[config.mk]
export PLATFORM = asap7
export DESIGN_NAME = el2_exu_div_sender
export DESIGN_NICKNAME = d
export VERILOG_FILES = /design/src/rtl/noc_types.sv /design/src/rtl/noc_serial_sender.sv /design/src/rtl/el2_exu_div_sender.sv
export SDC_FILE = /design/constraint.sdc
export NUM_CORES = 1
export LEC_CHECK = 0
export BUFFER_PORTS_ARGS = -buffer_cell BUFx4_ASAP7_75t_R
export CAP_MARGIN = 25
export CORE_UTILIZATION = 59
export CORNER = WC
export CTS_CLUSTER_SIZE = 12
export DETAILED_ROUTE_END_ITERATION = 10
export PLACE_DENSITY = 0.82
export SYNTH_ARGS = -nofsm -noshare
export SYNTH_HDL_FRONTEND = slang
export SYNTH_SLANG_ARGS = --single-unit
[constraint.sdc]
# times in ps, capacitances in fF
create_clock -name clk_noc -period 419 [get_ports clk_noc]
set_clock_uncertainty 10 [all_clocks]
set_input_delay 0 -clock clk_noc [delete_from_list [all_inputs] [get_ports clk_noc]]
set_output_delay 0 -clock clk_noc [all_outputs]
set_load 1 [all_outputs]
[src/rtl/noc_types.sv]
// Shared NoC types for the EL2 divider sender/receiver pair.
package noc_types;

  // Serializer FSM states, shared with the receiver side.
  typedef enum logic {
    IDLE = 1'b0,
    SEND = 1'b1
  } el2_div_snd_state_e;

  // Number of flits needed to carry a packet (ceiling division).
  function automatic int noc_nflits(input int packet_bits, input int flit_bits);
    return (packet_bits + flit_bits - 1) / flit_bits;
  endfunction

endpackage

[src/rtl/noc_serial_sender.sv]
// Generic LSB-first packet serializer: active shift register, flit counter,
// valid/ready handshake and the flush-before-first-flit rule.
//
// Handshake: a flit moves on a rising edge where up_valid & up_ready are both
// high. up_valid never depends on up_ready, and while up_valid is high and
// up_ready is low, up_data/up_last stay unchanged until the transfer happens.
module noc_serial_sender
  import noc_types::*;
#(
  parameter int PACKET_BITS = 32,
  parameter int FLIT_BITS   = 8
) (
  input  logic                   clk_noc,
  input  logic                   rst_l,
  input  logic                   load_valid,
  input  logic [PACKET_BITS-1:0] load_data,
  input  logic                   flush,
  output logic                   up_valid,
  output logic [FLIT_BITS-1:0]   up_data,
  output logic                   up_last,
  input  logic                   up_ready,
  output el2_div_snd_state_e     state_o,
  output logic                   last_accept_o
);

  localparam int NFLITS = noc_nflits(PACKET_BITS, FLIT_BITS);
  localparam int SR_W   = NFLITS * FLIT_BITS;
  localparam int CW     = (NFLITS > 1) ? $clog2(NFLITS) : 1;
  localparam logic [CW-1:0] LAST_CNT = CW'(NFLITS - 1);

  el2_div_snd_state_e state_q, state_d;
  logic [SR_W-1:0]    sr_q, sr_d;
  logic [CW-1:0]      cnt_q, cnt_d;

  logic xfer;
  logic at_last;

  assign xfer    = (state_q == SEND) && up_ready;
  assign at_last = (cnt_q == LAST_CNT);

  assign up_valid      = (state_q == SEND);
  assign up_data       = up_valid ? sr_q[FLIT_BITS-1:0] : '0;
  assign up_last       = up_valid && at_last;
  assign last_accept_o = xfer && at_last;
  assign state_o       = state_q;

  // Next state: a load wins, then a transfer, then a flush of an unstarted packet.
  always_comb begin
    state_d = state_q;
    sr_d    = sr_q;
    cnt_d   = cnt_q;
    if (load_valid) begin
      state_d = SEND;
      sr_d    = SR_W'(load_data);
      cnt_d   = '0;
    end else if (xfer) begin
      if (at_last) begin
        state_d = IDLE;
        sr_d    = '0;
        cnt_d   = '0;
      end else begin
        sr_d  = sr_q >> FLIT_BITS;
        cnt_d = cnt_q + CW'(1);
      end
    end else if (flush && (state_q == SEND) && (cnt_q == '0)) begin
      // No flit of this packet has left yet, so dropping it keeps framing intact.
      state_d = IDLE;
      sr_d    = '0;
    end
  end

  // State, shift register and flit counter registers.
  always_ff @(posedge clk_noc or negedge rst_l) begin
    if (!rst_l) begin
      state_q <= IDLE;
      sr_q    <= '0;
      cnt_q   <= '0;
    end else begin
      state_q <= state_d;
      sr_q    <= sr_d;
      cnt_q   <= cnt_d;
    end
  end

endmodule

[src/rtl/el2_exu_div_sender.sv]
// Divider-side NoC injector: captures divide results, holds one in a pending
// slot behind the active packet, and serializes them as flits.
// Optional EL2_DIV_SENDER_CNT_EN adds a saturating 16-bit packet counter output.
module el2_exu_div_sender
  import noc_types::*;
#(
  parameter int PACKET_BITS = 32,
  parameter int FLIT_BITS   = 8
) (
  input  logic                   clk_noc,
  input  logic                   rst_l,
  input  logic                   finish,
  input  logic [PACKET_BITS-1:0] out,
  input  logic                   noc_sr_flush,
  output logic                   up_valid,
  output logic [FLIT_BITS-1:0]   up_data,
  output logic                   up_last,
  input  logic                   up_ready,
  output logic                   busy,
  output logic                   overflow
`ifdef EL2_DIV_SENDER_CNT_EN
  ,
  output logic [15:0]            pkt_cnt
`endif
);

  el2_div_snd_state_e     snd_state;
  logic                   last_accept;
  logic                   load_valid;
  logic [PACKET_BITS-1:0] load_data;

  logic                   pend_v_q, pend_v_d;
  logic [PACKET_BITS-1:0] pend_q, pend_d;
  logic                   ovf_q, ovf_d;

  noc_serial_sender #(
    .PACKET_BITS (PACKET_BITS),
    .FLIT_BITS   (FLIT_BITS)
  ) u_ser (
    .clk_noc       (clk_noc),
    .rst_l         (rst_l),
    .load_valid    (load_valid),
    .load_data     (load_data),
    .flush         (noc_sr_flush),
    .up_valid      (up_valid),
    .up_data       (up_data),
    .up_last       (up_last),
    .up_ready      (up_ready),
    .state_o       (snd_state),
    .last_accept_o (last_accept)
  );

  // Capture routing: reload from pending, load a new result, park it, or drop it.
  always_comb begin
    pend_v_d   = pend_v_q;
    pend_d     = pend_q;
    ovf_d      = ovf_q;
    load_valid = 1'b0;
    load_data  = pend_q;
    if (noc_sr_flush) begin
      // Flush clears pending and swallows any same-cycle finish.
      pend_v_d = 1'b0;
    end else begin
      if (last_accept && pend_v_q) begin
        load_valid = 1'b1;
        load_data  = pend_q;
        pend_v_d   = 1'b0;
      end
      if (finish) begin
        if ((snd_state == IDLE) || (last_accept && !pend_v_q)) begin
          load_valid = 1'b1;
          load_data  = out;
        end else if (!pend_v_q) begin
          pend_v_d = 1'b1;
          pend_d   = out;
        end else begin
          ovf_d = 1'b1;
        end
      end
    end
  end

  // Pending slot and sticky overflow registers.
  always_ff @(posedge clk_noc or negedge rst_l) begin
    if (!rst_l) begin
      pend_v_q <= 1'b0;
      pend_q   <= '0;
      ovf_q    <= 1'b0;
    end else begin
      pend_v_q <= pend_v_d;
      pend_q   <= pend_d;
      ovf_q    <= ovf_d;
    end
  end

  assign busy     = pend_v_q;
  assign overflow = ovf_q;

`ifdef EL2_DIV_SENDER_CNT_EN
  logic [15:0] cnt_q, cnt_d;

  // Saturating count of completed packets.
  always_comb begin
    cnt_d = cnt_q;
    if (last_accept && (cnt_q != 16'hFFFF)) begin
      cnt_d = cnt_q + 16'd1;
    end
  end

  // Packet counter register.
  always_ff @(posedge clk_noc or negedge rst_l) begin
    if (!rst_l) begin
      cnt_q <= '0;
    end else begin
      cnt_q <= cnt_d;
    end
  end

  assign pkt_cnt = cnt_q;
`endif

endmodule

==> results of run 1 <==
==> report_power, final <==
group	leakage, nW	total, mW	switching, mW	internal [mW]
combinational	555	0.364	0.175	0.189
clock	25.9	0.0990	0.0493	0.0497
sequential	158	0.288	0.0284	0.259
==> final cells by class <==
cell class / count / area (um^2)
Clock buffer: 14 / 1.560
Fill cell: 434 / 17.89
Inverter: 70 / 3.076
Multi-Input combinational cell: 230 / 23.21
Sequential cell: 69 / 26.16
Tap cell: 70 / 2.041
Tie cell: 69 / 3.018
Timing Repair Buffer: 170 / 14.39
==> cells in the final DEF (no fill, tap or decap), drive strengths merged, types with 3 or more instances in the layout <==
cell type and count:
AO222 7, AND2 5, AO221 23, OA21 25, BUF 184, AND3 60
TIEHI 69, INV 70, DFFASRHQN 69, NAND2 3, NOR2 12, AO21 61
AND4 25
==> synthesized netlist by cell type <==
library cell,count
AND2x2,5
AND3x1,60
AND4x1,23
AND4x2,2
AO21x1,60
AO21x2,1
AO221x1,23
AO222x2,7
AO32x1,2
BUFx2,20
BUFx3,14
BUFx4f,1
BUFx6f,2
DFFASRHQNx1,69
INVx1,69
INVx2,1
NAND2x1,2
NAND2x2,1
NOR2x1,12
OA21x2,25
OA31x2,1
OAI21x1,1
OR2x2,1
OR3x1,2
OR4x1,1
TIEHIx1,1
XOR2x2,1
==> cell families (layout without fill, tap and decap cells) <==
| logic type | count (synthesis) | after routing | synth area share |
|---|---|---|---|
| AOI/OAI and AO/OA | 120 | 120 | 0.2348 |
| xor gates and xnor gates | 1 | 1 | 0.002886 |
| buffers and inverters | 107 | 254 | 0.1110 |
| DFF | 69 | 69 | 0.4706 |
| and+or+nand+nor | 109 | 109 | 0.1800 |
| other | 1 | 69 | 0.0007870 |
==> layer usage <==
layer	track usage	vias up	wire, um
M5	0.03865	0	51
M3	0.2522	363	667
M6	0	0	0
M7	0	-	0
M4	0.02410	52	129
M2	0.2413	2491	404
M1	-	1775	-
==> through the flow <==
step                      instances  TNS (ps)  setup slack [ps]  hold WS, ps
final                           692         0             9.064        5.286
after global routing            692    -1.537            -1.108       0.1321
after CTS                       681         0             4.671      0.01137
after detailed placement        575         0             21.91        52.24
after global placement          575         0             29.53        51.81
after floorplan                 475         0             33.84       -38.25
==> state kept, by name, summed over array words and instances (netlist names) <==
name	cells
busy	1
pend_q	32
u_ser.cnt_q	2
overflow	1
u_ser.state_o	1
u_ser.sr_q	32
==> worst min-delay path, cell delays in order <==
cell	delay (ps)
BUFx2	24
BUFx4	38
BUFx2	29
AND3x1	21
AO21x1	26
==> worst paths after layout <==
| check | slack, ps | endpoint | cells past startpoint |
|---|---|---|---|
| worst max-delay path | 9 | pend_q[0]$_DFFE_PN0P_ | 6 |
| worst min-delay path | 5 | pend_q[3]$_DFFE_PN0P_ | 5 |
| worst max register to register | 9 | pend_q[0]$_DFFE_PN0P_ | 6 |
| worst min register to register | 89 | overflow$_DFFE_PN0P_ | 2 |
| max in group asynchronous | 305 | pend_q[2]$_DFFE_PN0P_ | 6 |
| min in group asynchronous | 17 | pend_q[17]$_DFFE_PN0P_ | 6 |
==> what timing repair did <==
action,in CTS,in global routing
hold buffers,92,8
setup endpoints to repair,0,14
setup buffers,0,3
endpoints found under the hold margin,133,12
==> metrics.txt, run 1 <==
outcome=finished clean; clk slew on worst S/H paths=50 ps; post-synth top area share=0.4706; Critical Path Sink Type=flip-flop; worst IR drop on VDD=3.641 mV; fin area=73.45 um^2; Yosys cell types=27; vias in the first global route=4433; Total GRT Usage=0.1142; Placer Congestion=0.5597; final antenna-violating net count=0; max-slew violation count=0; hold path start=out[3]; Seq/Total Area, Yosys=0.4706; vias=4681; DRC viols=0; Initial Utilization=0.6085; first-pass GRT wire length=2033 um; kind of critical path=reg2reg; CTS tree=done; P&R area growth vs syn=32.16%; largest net degree at the start of global routing=70; Vert. Die Dim=11.71 um; vias per inst=6.764; detailed-route wire length per cell=1.809 um; synth warn=1; number of nets in the layout=656; Worst-Margin Slew=172.5 ps; Area after DPL=64.17 um^2; CTS root buf=BUFx2; Slew HR=0.4609; Arr. time, crit path=466 ps; Final HPWL DP=792.1 um; total power divided by cell area=10220 nW/um^2; crit-path cells=NOR2x1, NAND2x1, BUFx10, AND3x1, BUFx2, AO21x1; worst reg2reg startpoint=u_ser.cnt_q[1]$_DFFE_PN0P_; CP startpoint kind=flip-flop; family with the most delay on the worst path=simple AND/OR/NAND/NOR gates; Final Hold Vio Count=0; Congestion Overflow GR=0; minimum clock period=409.9 ps; PortBufs=48; CP max stage delay=122 ps; crit path max fanout=33; DRT iter0 DRCs=129; # diodes=0; overall power=0.7505 mW; highest clock rate=2.439 GHz; Worst Setup SP=u_ser.cnt_q[1]$_DFFE_PN0P_; CTS Buffer Depth=2; setup violators final=0; Pre-antenna DRT Iters=4; fraction of layout cells with a size suffix above 1=0.3682; core area=91.34 um^2; num rows=35; Mapped Cells=407; top post-synthesis cells by area=DFFASRHQNx1 (47%), AND3x1 (9.4%), AO21x1 (9.4%); worst path bufs/invs=2; Layout Utilization=0.8042; max_cap viols=0; Static Leakage=739.6 nW; Syn Area/Cell=0.1366 um^2; CTS H-tree lvls=3; critical path's slowest cell=DFFASRHQNx1; Synth area leader=DFFASRHQNx1; Top-Level Pins=49; period utilization=0.9784; cts bufs inserted=9; Netlist Area Pre-Place=55.58 um^2; final wirelength=1252 um; register bit total from synthesis=69; Die Area=137.0 um^2; clock sink total=69; Die X-Extent=11.71 um; Hold Crit Class=in2reg; Clock Latency Late Sink=94 ps; CP required=475 ps
Power figures use the tool's default switching activity.
==> inputs of run 2 (changes only) <==
CELL_PAD_IN_SITES_DETAIL_PLACEMENT = 2   (was not set)
CELL_PAD_IN_SITES_GLOBAL_PLACEMENT = 2   (was not set)
CORE_UTILIZATION = 39   (was 59)
CTS_CLUSTER_DIAMETER = 5   (was not set)
PLACE_DENSITY = not set   (was 0.82)
PLACE_DENSITY_LB_ADDON = 0.1   (was not set)
TNS_END_PERCENT = 1   (was not set)
==> metrics.txt, run 2 (synthesized netlist as in run 1, its figures left out) <==
outcome=finished clean; largest net degree at the start of global routing=70 (unchanged); Static Leakage=714.1 nW (-3.5%); DRT iter0 DRCs=121 (-6.2%); Layout Cells excl Fill=685 (-1.0%); Die Area=194.2 um^2 (+42%); PortBufs=48 (unchanged); P&R area growth vs syn=30.72%; vias in the first global route=4680 (+5.6%); setup repair bufs after CTS=0 (unchanged); minimum clock period=407.4 ps (-2.516 ps); worst IR drop on VDD=3.127 mV (-14%); Final HPWL DP=947.2 um (+20%); CTS tree=done; logic gate share of total power=0.465 (-0.020); vias per inst=6.841 (+1.1%); detailed-route wire length per cell=2.247 um (+24%); core area=137.9 um^2 (+51%); clock sink total=69 (unchanged); Slew HR=0.5302 (+0.06932); Setup TNS=0 ps (unchanged); most frequent cells in the layout=BUFx2 (84), INVx1 (69), DFFASRHQNx1 (69), TIEHIx1 (69); Arr. time, crit path=462 ps (-3 ps); Final Hold Vio Count=0 (unchanged); CTS H-tree lvls=3 (unchanged); CTS root buf=BUFx4; critical path's slowest cell=DFFASRHQNx1; Die X-Extent=13.94 um (+19%); Initial Utilization=0.4030 (-0.2055); num rows=43 (+23%); Clock Latency Late Sink=92 ps (-3 ps); Placer Congestion=0.5331 (-4.8%); Sw Ratio=0.3372 (+0.0009767); Critical Path Sink Type=flip-flop; CP max stage delay=98 ps (-25 ps); most common cell after layout, fill and taps aside=BUFx2; final wirelength=1539 um (+23%); Total GRT Usage=0.1001 (-0.01413); fraction of layout cells with a size suffix above 1=0.3439 (-0.02426); Worst-Margin Slew=150.3 ps (-22.18 ps); kind of critical path=reg2reg; switching pwr=0.2619 mW (+3.8%); register-to-register setup slack=12 ps (+3 ps); RSZ-0062 raised after global routing=false; CP required=474 ps (about the same); vias=4686 (+0.11%); Largest regs=pend_q (32), u_ser.sr_q (32), u_ser.cnt_q (2); P_int=0.5139 mW (+3.3%); CTS Buffer Depth=2 (unchanged); # diodes=0 (unchanged); Vert. Die Dim=13.94 um (+19%); Place WS=22.02 ps (+0.1149 ps); cts bufs inserted=9 (unchanged); period utilization=0.9724 (-0.006005); DRC viols=0 (unchanged); highest clock rate=2.454 GHz (+0.62%); placed cell count=590 (+2.6%); Final Worst Setup Slack=11.58 ps (+2.516 ps); first-pass GRT wire length=2424 um (+19%); crit-path cells=INVx1, AND4x2, BUFx5, AND3x1, AO21x1; max-slew violation count=0 (unchanged); Pre-antenna DRT Iters=4 (unchanged); total power divided by cell area=10690 nW/um^2 (+4.6%); final antenna-violating net count=0 (unchanged); sequential power share=0.372 (-0.011); Hold Crit Class=in2reg; clk slew on worst S/H paths=33 ps (-17 ps); Clk pwr share=0.163 (+0.031); crit path max fanout=21 (-36%); Congestion Overflow GR=0 (unchanged); setup violators final=0 (unchanged); number of nets in the layout=631 (-3.8%); max_cap viols=0 (unchanged); Top-Level Pins=49 (unchanged); CP startpoint kind=flip-flop
[run 2: cell count changes in the layout (fill, tap and decap cells not counted), sizes merged]
cell	before	now
INV	70	71
BUF	184	160
[run 2: routing by layer]
metal	vias to the layer above	GRT usage	routed length (um)
M7	-	0	0
M6	0	0	0
M5	0	0.03489	50
M4	53	0.01764	82
M3	219	0.2219	832
M2	2687	0.2102	574
M1	1727	-	-
[run 2: worst paths after layout]
| check | start | end | depth (start not counted) |
|---|---|---|---|
| worst max-delay path | u_ser.state_o$_DFFE_PN0P_ | pend_q[2]$_DFFE_PN0P_ | 5 |
| worst min-delay path | out[27] | u_ser.sr_q[27]$_DFFE_PN0P_ | 4 |
| worst max register to register | u_ser.state_o$_DFFE_PN0P_ | pend_q[2]$_DFFE_PN0P_ | 5 |
| worst min register to register | pend_q[25]$_DFFE_PN0P_ | pend_q[25]$_DFFE_PN0P_ | 2 |
| max in group asynchronous | rst_l | pend_q[21]$_DFFE_PN0P_ | 5 |
| min in group asynchronous | rst_l | overflow$_DFFE_PN0P_ | 5 |
[run 2: per-stage QoR]
| step | area (um^2) | util | power, mW | hold WS, ps |
|---|---|---|---|---|
| final | 72.65 | 0.5267 | 0.7765 | 6.607 |
| after global routing | 72.65 | 0.5267 | 0.8064 | 0.3826 |
| after CTS | 72.21 | 0.5236 | 0.7767 | 0.05011 |
| after detailed placement | 64.68 | 0.4689 | 0.6409 | 52.53 |
| after global placement | 64.68 | 0.4689 | 0.6347 | 51.90 |
| after floorplan | 58.55 | - | 0.5728 | -38.25 |
[run 2: timing repair]
item | in CTS | in global routing
hold buffers | 73 | 6
endpoints found under the setup margin | 0 | 0
endpoints found under the hold margin | 132 | 6
[run 2: final cells by class]
cell class,count,area (um^2)
Tie cell,69,3.018
Clock buffer,15,2.027
Fill cell,996,65.27
Inverter,70,3.076
Multi-Input combinational cell,230,23.21
Tap cell,86,2.508
Clock inverter,1,0.08748
Sequential cell,69,26.16
Timing Repair Buffer,145,12.57
[run 2: critical path, delay by kind of cell, from the launching register on]
family / cells / cell delay, ps
flops: 1 / 98
simple gates: 2 / 123
compound gates: 1 / 28
buf+inv: 2 / 112
[run 2: power groups by stage]
stage / clock network (mW) / logic [mW] / registers [mW]
2_1_floorplan: 0 / 0.283 / 0.290
3_3_place_gp: 0 / 0.343 / 0.292
3_5_place_dp: 0 / 0.347 / 0.294
4_1_cts: 0.128 / 0.359 / 0.289
5_1_grt: 0.133 / 0.380 / 0.293
6_report: 0.127 / 0.361 / 0.289
